File: config.mk
export PLATFORM = asap7
export DESIGN_NAME = encap_run_sequencer
export DESIGN_NICKNAME = d
export VERILOG_FILES = /design/src/rtl/encap_run_sequencer_pkg.sv /design/src/rtl/encap_run_sequencer_stamp.sv /design/src/rtl/encap_run_sequencer.sv
export SDC_FILE = /design/constraint.sdc
export NUM_CORES = 1
export LEC_CHECK = 0
export ABC_AREA = 0
export ABC_CLOCK_PERIOD_IN_PS = 840
export BUFFER_PORTS_ARGS = -buffer_cell BUFx2_ASAP7_75t_R
export CORE_MARGIN = 1
export CORE_UTILIZATION = 64
export CORNER = WC
export CTS_CLUSTER_SIZE = 14
export DETAILED_ROUTE_END_ITERATION = 8
export GPL_TIMING_DRIVEN = 0
export PLACE_DENSITY = 0.91
export SETUP_SLACK_MARGIN = 10.0
export SYNTH_ARGS = -nofsm -noshare
export SYNTH_HDL_FRONTEND = slang
export SYNTH_SLANG_ARGS = --single-unit
File: constraint.sdc
# times in ps, capacitances in fF
create_clock -name clk -period 840 [get_ports clk]
set_clock_uncertainty 20 [all_clocks]
set_input_delay 210 -clock clk [delete_from_list [all_inputs] [get_ports clk]]
set_output_delay 210 -clock clk [all_outputs]
set_load 1 [all_outputs]
File: src/rtl/encap_run_sequencer_pkg.sv
// Shared types and constants for the encapsulation run sequencer.
// State encoding, width helpers and status LED bit map.
package encap_run_sequencer_pkg;

  typedef enum logic [2:0] {
    S_IDLE,
    S_PREFETCH,
    S_LOAD,
    S_WAIT,
    S_DONE,
    S_TIMEOUT
  } state_t;

  function automatic int addr_width(input int words);
    return (words > 1) ? $clog2(words) : 1;
  endfunction

  function automatic int sel_width(input int n_ev);
    return (n_ev > 0) ? $clog2(n_ev + 1) : 1;
  endfunction

  localparam int LED_LOAD    = 0;
  localparam int LED_DONE    = 1;
  localparam int LED_EV0     = 2;
  localparam int LED_EV_MAX  = 5;
  localparam int LED_TIMEOUT = 7;

endpackage

File: src/rtl/encap_run_sequencer_stamp.sv
// Multi-lane rising-edge detector with first-edge timestamp capture.
// The top lane can be forced to all-ones to mark an aborted run.
module event_stamp_unit #(
  parameter int LANES = 3,
  parameter int CW    = 32
) (
  input  logic                      clk,
  input  logic                      rst,
  input  logic                      clear,
  input  logic                      enable,
  input  logic                      saturate_last,
  input  logic [LANES-1:0]          levels,
  input  logic [CW-1:0]             counter,
  output logic                      last_rise,
  output logic [LANES-1:0][CW-1:0]  stamps,
  output logic [LANES-1:0]          seen
);

  logic [LANES-1:0] prev;
  logic [LANES-1:0] rise;

  assign rise      = levels & ~prev;
  assign last_rise = rise[LANES-1];

  always_ff @(posedge clk) begin
    if (rst) begin
      prev   <= '0;
      stamps <= '0;
      seen   <= '0;
    end else begin
      prev <= levels;
      if (clear) begin
        stamps <= '0;
        seen   <= '0;
      end else begin
        for (int i = 0; i < LANES; i++) begin
          if (enable && rise[i] && !seen[i]) begin
            stamps[i] <= counter;
            seen[i]   <= 1'b1;
          end
        end
        if (saturate_last)
          stamps[LANES-1] <= '1;
      end
    end
  end

endmodule

File: src/rtl/encap_run_sequencer.sv
// Seed loader and cycle profiler in front of the encapsulation core.
// Streams a seed from a registered RAM, then timestamps core events.
module encap_run_sequencer
  import encap_run_sequencer_pkg::*;
#(
  parameter int SEED_WORDS     = 16,
  parameter int SEED_WIDTH     = 32,
  parameter int N_EV           = 2,
  parameter int CTR_WIDTH      = 32,
  parameter int TIMEOUT_CYCLES = 0
) (
  input  logic                              clk,
  input  logic                              rst,
  input  logic                              start,
  output logic [addr_width(SEED_WORDS)-1:0] seed_addr,
  input  logic [SEED_WIDTH-1:0]             seed_rdata,
  output logic                              seed_valid,
  output logic [SEED_WIDTH-1:0]             seed,
  input  logic [N_EV-1:0]                   ev,
  input  logic                              done,
  output logic                              busy,
  output logic                              run_done,
  output logic                              timeout_err,
  output logic [N_EV-1:0]                   ev_seen,
  input  logic [sel_width(N_EV)-1:0]        stamp_sel,
  output logic [CTR_WIDTH-1:0]              stamp_data,
  output logic [15:0]                       run_count,
  output logic [7:0]                        led
);

  localparam int AW   = addr_width(SEED_WORDS);
  localparam int SW   = sel_width(N_EV);
  localparam int NLED = (N_EV < LED_EV_MAX) ? N_EV : LED_EV_MAX;
  localparam logic [AW-1:0] LAST = AW'(SEED_WORDS - 1);
  localparam logic [CTR_WIDTH-1:0] TMO_LAST =
    CTR_WIDTH'(TIMEOUT_CYCLES - 1);
  localparam bit TMO_ON = (TIMEOUT_CYCLES != 0);

  state_t state, state_nx;

  logic [AW-1:0]                  word_idx;
  logic [CTR_WIDTH-1:0]           cnt;
  logic [7:0]                     led_q;
  logic [N_EV:0][CTR_WIDTH-1:0]   stamps;
  logic [N_EV:0]                  seen;
  logic                           last_rise;
  logic                           capture;
  logic                           done_rise;
  logic                           accept;
  logic                           tmo_hit;
  logic                           cnt_inc;

  assign capture   = (state == S_LOAD) || (state == S_WAIT);
  assign done_rise = capture & last_rise;
  assign busy      = (state == S_PREFETCH) || capture;
  assign ev_seen   = seen[N_EV-1:0];

  always_ff @(posedge clk) begin
    if (rst) state <= S_IDLE;
    else     state <= state_nx;
  end

  always_comb begin
    state_nx = state;
    accept   = 1'b0;
    tmo_hit  = 1'b0;
    cnt_inc  = 1'b0;
    unique case (state)
      S_IDLE, S_DONE, S_TIMEOUT: begin
        if (start) begin
          accept   = 1'b1;
          state_nx = S_PREFETCH;
        end
      end
      S_PREFETCH: state_nx = S_LOAD;
      S_LOAD: begin
        // counter reads 0 while the first word is on the bus
        cnt_inc = (word_idx != '0);
        if (done_rise)             state_nx = S_DONE;
        else if (word_idx == LAST) state_nx = S_WAIT;
      end
      S_WAIT: begin
        cnt_inc = 1'b1;
        if (done_rise) begin
          state_nx = S_DONE;
        end else if (TMO_ON && cnt == TMO_LAST) begin
          tmo_hit  = 1'b1;
          state_nx = S_TIMEOUT;
        end
      end
      default: state_nx = S_IDLE;
    endcase
  end

  always_ff @(posedge clk) begin
    if (rst) begin
      seed_addr   <= '0;
      word_idx    <= '0;
      cnt         <= '0;
      seed_valid  <= 1'b0;
      seed        <= '0;
      run_done    <= 1'b0;
      timeout_err <= 1'b0;
      run_count   <= '0;
      led_q       <= '0;
    end else begin
      run_done   <= done_rise | tmo_hit;
      seed_valid <= (state == S_LOAD);
      led_q      <= led;
      if (state == S_LOAD) begin
        seed     <= seed_rdata;
        word_idx <= word_idx + 1'b1;
      end
      if (busy && state != S_WAIT && seed_addr != LAST)
        seed_addr <= seed_addr + 1'b1;
      if (cnt_inc && cnt != '1)
        cnt <= cnt + 1'b1;
      if ((done_rise | tmo_hit) && run_count != 16'hFFFF)
        run_count <= run_count + 16'd1;
      if (tmo_hit)
        timeout_err <= 1'b1;
      if (accept) begin
        seed_addr       <= '0;
        word_idx        <= '0;
        cnt             <= '0;
        timeout_err     <= 1'b0;
        led_q[LED_LOAD] <= 1'b1;
      end
    end
  end

  // status is history OR the live flags, so a capture shows at once
  always_comb begin
    led = led_q;
    led[LED_DONE]    = led_q[LED_DONE] | seen[N_EV];
    led[LED_TIMEOUT] = led_q[LED_TIMEOUT] | timeout_err;
    for (int i = 0; i < NLED; i++)
      led[LED_EV0+i] = led_q[LED_EV0+i] | seen[i];
  end

  always_comb begin
    stamp_data = '0;
    for (int i = 0; i <= N_EV; i++)
      if (stamp_sel == SW'(i))
        stamp_data = stamps[i];
  end

  event_stamp_unit #(
    .LANES (N_EV + 1),
    .CW    (CTR_WIDTH)
  ) u_stamp (
    .clk           (clk),
    .rst           (rst),
    .clear         (accept),
    .enable        (capture),
    .saturate_last (tmo_hit),
    .levels        ({done, ev}),
    .counter       (cnt),
    .last_rise     (last_rise),
    .stamps        (stamps),
    .seen          (seen)
  );

endmodule

==> results by group, run 1 <==
Route
  • Via Count: between 10000 and 15000
  • DRC Markers: 0
  • Vias/cell: 7.17
  • Final ANT Viol Nets: 0
  • Mean routed wirelength per cell: approximately 2.0 um
  • First-pass DRT Iterations: 4
  • Final WL: between 2000 and 3000 um
  • DR iter-0 viols: between 200 and 300

Clock network
  • CTS Sinks: 199
  • Longest Clk Path Bufs: 2
  • PostCTS Resize Cnt: 0
  • Post-CTS Hold Fix Bufs: 0
  • Number of buffers created by CTS: 17
  • Later-pin clock latency in the skew report: approximately 130 ps
  • Worst-path clk slew: between 20 and 30 ps
  • CTS root buffer: BUFx4
  • Setup bufs post-CTS: 0
  • TritonCTS clock tree: done
  • Max H-tree Level: 4

Global routing
  • Largest net degree at the start of global routing: 20
  • Vias in the first global route: approximately 9900
  • First-pass GRT wire length: 4770 um
  • Grt ovf: 0
  • GRT Total Usage: 0.121

Floorplanning
  • Die H: 17.2 um
  • Top-level I/O count: around 140
  • Std cell rows: between 50 and 60
  • Initial Util: 0.646
  • Die Width: between 15 and 20 um
  • Die area: between 200 and 300 um2
  • Core area: between 200 and 250 um2

Synth
  • YS warnings: 1
  • Post-synthesis adder-cell area fraction: 0
  • Async SR Flop Fraction: 0
  • Largest area contributor in the netlist: DFFHQNx1
  • Post-Syn Instances: ~1200
  • Number of library cell types mapped by synthesis: 40
  • Most common cell in the netlist: BUFx2
  • Largest family of logic cells by synthesized area: compound AO/OA/AOI/OAI gates
  • Simple-gate area share of the yosys netlist: 0.209
  • Synth area leaders: DFFHQNx1 (39%), OA211x2 (11%), BUFx2 (11%)
  • Post-Syn Area: between 100 and 150 um2
  • Mapped Avg Cell Area: 0.122 um2
  • FF+latch count, synth: between 150 and 200
  • Share of the synthesized area in the top cell type: 0.391
  • Top post-synthesis cells by count: BUFx2 (220), DFFHQNx1 (199), INVx1 (163)
  • Post-synthesis xor/xnor area fraction: 0.00865
  • Compound-cell area share of the yosys netlist: 0.220
  • Post-synth top flop: DFFHQNx1
  • Register area share after synthesis: 0.391

STA
  • RSZ-0062 raised after global routing: no
  • Worst Tran Pin Value: between 150 and 200 ps
  • Max_slew headroom: 0.517
  • Tcrit/Tclk final: 0.888
  • Sum Neg Setup Slack: 0 ps
  • Final Hold Vio Count: 0
  • Pins over their slew limit: 0
  • Setup ws final: 93.8 ps
  • F_max: 1.34 GHz
  • Setup violations, final: 0
  • Post-route minimum period: 746 ps

Cells and area
  • Antenna fix cells: 0
  • Final Cell Area: around 170 um2
  • Nets: approximately 1400
  • Final core utilization: 0.730
  • Layout area overhead: 13.1%
  • Share of cells above drive strength 1: 0.466
  • Fin cells: about 1500

Job
  • Number of max-cap violations: 0

Worst setup path
  • CP max stage cell: BUFx2
  • Worst path required time: between 600 and 700 ps
  • Crit path DAT: 516 ps
  • WS Path Type: in -> out
  • Peak per-stage delay on the critical path: roughly 90 ps
  • CP max FO: 10
  • CP Capture Type: output pin
  • Element type at the critical path start: input port
  • Most frequent CP cell: BUFx2
  • Cell breakdown of the critical path: BUFx2 > INVx1 > NAND2x1 > BUFx2 > OAI22x1 > BUFx2

Placement
  • Post-DP Area: ~160 um2
  • I/O Buffers: roughly 130
  • Placed cell count: around 1500
  • Post-DP HPWL: between 2000 and 2500 um
  • Routability cong.: ~0.58
  • Dpl ws: just under 100 ps

Pwr
  • Leak Pwr: 2360 nW
  • Worst vdd ir: around 0.0020 V
  • Power Density: approximately 3900 mW/mm2

Min path
  • Worst hold path type: reg -> reg

Outcome
  • Status: finished clean
cells by family after synthesis:
group | after synthesis
AO/OA/AOI/OAI | 277
AND/OR/NAND/NOR | 331
flip-flops | 199
other | 1
XOR/XNOR | 8
buffers and inverters | 401
state kept, by name, indices dropped and copies added, names as in the netlist:
signal / flops
cnt: 32
led_q: 4
run_count: 16
run_done: 1
seed: 32
seed_addr: 4
seed_valid: 1
state: 3
u_stamp.prev: 3
u_stamp.seen: 3
u_stamp.stamps: 96
word_idx: 4
per-layer routing:
layer / GRT usage / vias up / wire (um)
M1: - / 4208 / -
M2: 0.278 / 5718 / 1090
M3: 0.248 / 704 / 1460
M4: 0.0382 / 93 / 350
M5: 0.0242 / 2 / 72
M6: 0 / 0 / 1
M7: 0 / - / 0
critical path: cells and delay by family:
kind	cells	cell delay, ps
AOI/OAI and AO/OA	1	38
buffers and inverters	4	203
and+or+nand+nor	1	58
where the power goes:
group | switching [mW] | internal [mW]
Clock | 0.0903 | 0.0794
Combinational | 0.0950 | 0.104
Sequential | 0.0189 | 0.272
Total | 0.204 | 0.455
stage by stage:
stage / hold slack, ps / total power, mW
after global placement: 63.5 / 0.495
final: 64.0 / 0.661
after CTS: 64.7 / 0.661
after global routing: 68.4 / 0.680
after detailed placement: 64.7 / 0.498
after floorplan: 60.2 / 0.454
path summary, 6_finish.rpt:
| kind | from | endpoint | slack (ps) | cells past startpoint |
|---|---|---|---|---|
| min reg2reg | run_count[15] | run_count[15] | 64 | 1 |
| max | stamp_sel[1] | stamp_data[12] | 94 | 6 |
| min | run_count[15] | run_count[15] | 64 | 1 |
| max reg2reg | state[2] | u_stamp.stamps[94] | 273 | 8 |
final cells by class:
type / instances / area [um2]
sequential: 199 / 58.0
timing repair buffer: 131 / 9.55
inverter: 163 / 7.13
tap: 112 / 3.27
fill: 1062 / 61.8
buffer: 238 / 18.3
clock buffer: 18 / 3.57
multi-input combinational: 616 / 64.8
clock inverter: 14 / 2.78
tie: 5 / 0.219
placed cells by master (no fill, tap or decap), types with 3 or more instances in the layout:
cell type  Yosys  final
AND2x2        48     48
AND3x1        21     21
AND4x1         5      5
AND5x1         5      5
AO21x1        46     46
AO31x2         3      3
AOI211x1       5      5
AOI21x1        8      8
BUFx10         0     17
BUFx2        220    351
BUFx4          3      4
BUFx5          6      6
BUFx6f         6      6
DFFHQNx1     199    199
INVx1        163    163
INVx5          0      3
INVx6          0      3
NAND2x1      148    148
NOR2x1        13     13
NOR3x1        10     10
OA211x2      145    145
OA21x2        17     17
OAI21x1       17     17
OAI22x1       32     32
OR2x2          8      8
OR2x4          3      3
OR3x1         28     28
OR4x1         21     21
OR4x2          7      7
OR5x1         10     10
TIELOx1        1      5
XNOR2x2        5      5
XOR2x2         3      3
Note: power is estimated with default switching activity, not from simulation.
==> run 2: changes to the inputs <==
--- a/config.mk
+++ b/config.mk
@@ -8,7 +8,7 @@
 export ABC_AREA = 0
 export ABC_CLOCK_PERIOD_IN_PS = 840
 export BUFFER_PORTS_ARGS = -buffer_cell BUFx2_ASAP7_75t_R
-export CORE_MARGIN = 1
+export CORE_MARGIN = 0.75
 export CORE_UTILIZATION = 64
 export CORNER = WC
 export CTS_CLUSTER_SIZE = 14
==> run 2 against run 1 <==
Effect of this change: die area is 5.7% lower; register-to-register slack gained 9.8 ps; combinational power is essentially flat; sequential power is essentially flat; maximum frequency rose by 0.59%; power is 0.77% higher; non-clock buffer count stayed put; largest cell class unchanged; highest routed layer is now M5.
==> results by group, run 2 (same netlist as run 1, synthesis figures left out) <==
Outcome
  • Status: finished clean

Floorplanning
  • Initial Util: 0.646
  • Core area: between 200 and 250 um2
  • Die H: approximately 17 um
  • Die Width: ~17 um
  • Std cell rows: between 50 and 60
  • Die area: 280 um2
  • Top-level I/O count: 138

Worst setup path
  • Element type at the critical path start: input port
  • Most frequent CP cell: BUFx2
  • Worst path required time: between 600 and 700 ps
  • Peak per-stage delay on the critical path: just under 90 ps
  • CP max FO: 10
  • CP max stage cell: BUFx2
  • Crit path DAT: between 500 and 600 ps
  • WS Path Type: in -> out
  • Reg2Reg Capture Point: u_stamp.stamps[93]
  • Cell breakdown of the critical path: BUFx2 > INVx1 > NAND2x1 > BUFx2 > OAI22x1 > BUFx2
  • R2R Setup Slk: 283 ps
  • Reg2reg start: state[2]
  • CP Capture Type: output pin
  • R2R cell count: 8

Clock network
  • Post-CTS Hold Fix Bufs: 0
  • Longest Clk Path Bufs: 2
  • Worst-path clk slew: about 27 ps
  • CTS Sinks: about 200
  • Max H-tree Level: 4
  • TritonCTS clock tree: done
  • PostCTS Resize Cnt: 0
  • Number of buffers created by CTS: 17
  • Later-pin clock latency in the skew report: 127 ps
  • Setup bufs post-CTS: 0
  • CTS root buffer: BUFx4

Cells and area
  • Most flops, register: u_stamp.stamps
  • Layout area overhead: 12.9%
  • Antenna fix cells: 0
  • Most common cell after layout, fill and taps aside: BUFx2
  • Nets: ~1400
  • Largest register FFs: 96
  • Commonest cells after routing, fill and taps aside: BUFx2 (351), DFFHQNx1 (199), INVx1 (163), NAND2x1 (148), OA211x2 (145)
  • # fillers: around 1100
  • Reg area: around 58 um2
  • Footprint of the multi-input gates: 64.8 um2
  • Biggest regs: u_stamp.stamps: 96 flops, cnt: 32 flops, seed: 32 flops
  • Share of cells above drive strength 1: 0.466

Global routing
  • Largest net degree at the start of global routing: 19
  • Vias in the first global route: 9894
  • First-pass GRT wire length: ~4700 um
  • GRT Total Usage: 0.127
  • Grt ovf: 0

Pwr
  • Worst vdd ir: about 0.0016 V
  • Leak Pwr: 2360 nW
  • Power Density: ~4000 mW/mm2
  • Design Power: 0.667 mW

STA
  • Max_slew headroom: 0.509
  • Worst Tran Pin Value: approximately 160 ps
  • Sum Neg Setup Slack: 0 ps
  • Pins over their slew limit: 0
  • F_max: around 1.3 GHz
  • RSZ-0062 raised after global routing: no
  • Post-route minimum period: approximately 740 ps
  • Tcrit/Tclk final: 0.883
  • Final Hold Vio Count: 0
  • Setup violations, final: 0

Min path
  • Worst Hold End: run_count[15]
  • Worst hold path type: reg -> reg
  • Hold path startpoint: run_count[15]
  • Worst Hold Depth: 1

Route
  • DR iter-0 viols: around 240
  • Final WL: around 3000 um
  • Final ANT Viol Nets: 0
  • First-pass DRT Iterations: 4
  • DRC Markers: 0
  • Vias/cell: 7.14
  • Mean routed wirelength per cell: 1.99 um
  • Via Count: about 11000

Placement
  • I/O Buffers: 131
  • Post-DP HPWL: between 2000 and 2500 um
  • Routability cong.: roughly 0.57

Job
  • Number of max-cap violations: 0
[run 2: changes by cell type in the layout (fill, tap and decap cells not counted)]
cell / delta
INVx5: -2
CKINVDCx6p67: -1
BUFx24: +1
CKINVDCx8: -1
BUFx4f: +3
INVx6: +1
BUFx10: -1
[run 2: stage by stage]
step           instance area, um2  setup slack (ps)  hold slack, ps  instances  utilization
2_1_floorplan                 148               213            60.2       1221            -
3_3_place_gp                  161              99.7            63.4       1464        0.703
3_5_place_dp                  161              98.2            64.8       1464        0.703
4_1_cts                       167              96.7            64.7       1496        0.730
5_1_grt                       167              80.3            68.2       1496        0.730
6_report                      167              98.2            64.7       1496        0.730
[run 2: layer usage]
metal / vias to the layer above / routed length, um / track usage
M5: 0 / 71 / 0.0263
M4: 103 / 358 / 0.0368
M3: 744 / 1480 / 0.266
M6: 0 / 0 / 0
M2: 5629 / 1060 / 0.290
M7: - / 0 / 0
M1: 4208 / - / -
[run 2: critical path, delay by kind of cell]
family                 cells  cell delay (ps)
buffers and inverters      4              201
AOI/OAI and AO/OA          1               38
and+or+nand+nor            1               57
[run 2: layout make-up]
class                   instances  share of cell area
plain buffers                 238               0.109
clock buffers                  21              0.0248
clock inverters                11              0.0121
inverters                     163              0.0426
multi-input cells             616               0.387
flip-flops and latches        199               0.347
well taps                     112              0.0195
tie cells                       5             0.00131
repair buffers                131              0.0570
[run 2: how the worst max path moves through the flow]
stage / start / endpoint / slack, ps
2_1_floorplan: stamp_sel[0] / stamp_data[10] / 213
3_3_place_gp: stamp_sel[1] / stamp_data[11] / 100
3_5_place_dp: stamp_sel[1] / stamp_data[12] / 98
4_1_cts: stamp_sel[1] / stamp_data[12] / 97
5_1_grt: stamp_sel[1] / stamp_data[13] / 80
6_report: stamp_sel[1] / stamp_data[13] / 98
[run 2: where the power goes]
part	leakage (nW)	total, mW	switching [mW]	internal [mW]
Clock	106	0.175	0.0872	0.0875
Sequential	510	0.291	0.0189	0.272
Combinational	1750	0.200	0.0950	0.104
Total	2360	0.667	0.201	0.463
==> run 3: changes to the inputs <==
--- a/config.mk
+++ b/config.mk
@@ -6,8 +6,8 @@
 export NUM_CORES = 1
 export LEC_CHECK = 0
 export ABC_AREA = 0
-export ABC_CLOCK_PERIOD_IN_PS = 840
 export BUFFER_PORTS_ARGS = -buffer_cell BUFx2_ASAP7_75t_R
+export CORE_ASPECT_RATIO = 0.8
 export CORE_MARGIN = 0.75
 export CORE_UTILIZATION = 64
 export CORNER = WC
==> constraint.sdc (replaced) <==
# times in ps, capacitances in fF
create_clock -name clk -period 840 [get_ports clk]
set_clock_uncertainty 20 [all_clocks]
set_input_delay 210 -clock clk [delete_from_list [all_inputs] [get_ports clk]]
set_output_delay 210 -clock clk [all_outputs]
set_load 5 [all_outputs]
==> run 3 against run 2 <==
Effect of this change: sequential share of layout area barely moved; power rose by 4.1%; clock power hardly changed; register-to-register slack worse by 5 ps; non-clock buffer count did not move; first-iteration DRC count decreased by 3.0%; global-route usage increased by 0.36 points; via count up 0.94%; setup slack got worse by 16 ps.
==> results by group, run 3 (same netlist as run 1, synthesis figures left out) <==
Cells and area
  • Final core utilization: 0.729
  • Fin cells: 1484
  • Nets: approximately 1400
  • Most common cell after layout, fill and taps aside: BUFx2
  • Final Cell Area: between 150 and 200 um2
  • Largest register FFs: 96
  • Biggest regs: u_stamp.stamps: 96 flops, cnt: 32 flops, seed: 32 flops
  • Antenna fix cells: 0
  • Commonest cells after routing, fill and taps aside: BUFx2 (351), DFFHQNx1 (199), INVx1 (163), NAND2x1 (148), OA211x2 (145)
  • Most flops, register: u_stamp.stamps
  • Share of cells above drive strength 1: 0.466
  • Layout area overhead: 12.9%

Clock network
  • Number of buffers created by CTS: 17
  • CTS root buffer: BUFx4
  • Later-pin clock latency in the skew report: ~130 ps
  • Longest Clk Path Bufs: 2
  • Setup bufs post-CTS: 0
  • Post-CTS Hold Fix Bufs: 0
  • PostCTS Resize Cnt: 0
  • CTS Sinks: ~200
  • TritonCTS clock tree: done
  • Worst-path clk slew: 28 ps
  • Max H-tree Level: 4

Pwr
  • Design Power: ~0.69 mW
  • Leak Pwr: approximately 2400 nW
  • Worst vdd ir: around 0.0019 V
  • Power Density: 4150 mW/mm2

STA
  • Setup ws final: slightly above 80 ps
  • Sum Neg Setup Slack: 0 ps
  • Max_slew headroom: 0.482
  • Setup violations, final: 0
  • Final Hold Vio Count: 0
  • Smallest hold slack: between 60 and 70 ps
  • RSZ-0062 raised after global routing: no
  • Tcrit/Tclk final: 0.902
  • Post-route minimum period: 758 ps
  • F_max: approximately 1.3 GHz
  • Worst Tran Pin Value: between 150 and 200 ps
  • Pins over their slew limit: 0

Placement
  • Dpl ws: roughly 84 ps
  • Routability cong.: between 0.5 and 0.6
  • I/O Buffers: around 130
  • Post-DP HPWL: ~2200 um
  • Placed cell count: between 1000 and 1500
  • Post-DP Area: ~160 um2

Worst setup path
  • Peak per-stage delay on the critical path: between 80 and 90 ps
  • CP Capture Type: output pin
  • WS Path Type: in -> out
  • Crit path DAT: 528 ps
  • Cell breakdown of the critical path: BUFx2 > INVx1 > NAND2x1 > BUFx2 > OAI22x1 > BUFx2
  • CP max stage cell: BUFx2
  • Crit path buffers/inverters: 4
  • Most frequent CP cell: BUFx2
  • Element type at the critical path start: input port
  • CP max FO: 10
  • Worst path required time: just over 600 ps
  • CP top delay family: buffers and inverters

Floorplanning
  • Die area: 280 um2
  • Die Width: between 15 and 20 um
  • Std cell rows: 50
  • Die H: approximately 15 um
  • Initial Util: 0.646
  • Core area: about 230 um2
  • Top-level I/O count: about 140

Route
  • DRC Markers: 0
  • Final ANT Viol Nets: 0
  • Final WL: 3010 um
  • DR iter-0 viols: ~230
  • Routed wl M4: around 410 um
  • M3 routed WL: ~1400 um
  • Mean routed wirelength per cell: 2.03 um
  • First-pass DRT Iterations: 4
  • Via Count: between 10000 and 15000
  • DRT M2 WL: ~1100 um
  • Vias/cell: just over 7

Global routing
  • First-pass GRT wire length: 4740 um
  • Grt ovf: 0
  • Largest net degree at the start of global routing: 21
  • GRT Total Usage: 0.131
  • Vias in the first global route: between 9000 and 10000

Job
  • Number of max-cap violations: 0

Min path
  • Worst hold path type: reg -> reg

Outcome
  • Status: finished clean
run 3: layout make-up:
type	count	area, um2
multi-input cells	616	64.8
fillers	1036	62.2
flip-flops and latches	199	58.0
plain buffers	238	18.3
repair buffers	131	9.55
inverters	163	7.13
clock buffers	17	3.37
clock inverters	15	3.15
well taps	100	2.92
tie cells	5	0.219
run 3: layer usage:
metal,share of wire,track usage,vias up
M7,0,0,-
M6,0.00033,0,0
M5,0.030,0.0329,2
M4,0.13,0.0393,117
M3,0.47,0.258,816
M2,0.37,0.310,5641
M1,-,-,4208
run 3: path summary, 6_finish.rpt:
check | startpoint | end | slack [ps] | depth (start not counted)
hold / removal | seed_addr[3] | seed_addr[3] | 65 | 1
setup / recovery | stamp_sel[1] | stamp_data[8] | 82 | 6
setup reg to reg | state[2] | u_stamp.stamps[91] | 278 | 8
hold reg to reg | seed_addr[3] | seed_addr[3] | 65 | 1
run 3: report_power, final:
group	internal [mW]	switching, mW	total, mW
Combinational	0.104	0.125	0.231
Sequential	0.272	0.0189	0.291
Clock	0.0774	0.0940	0.172
Total	0.453	0.238	0.694
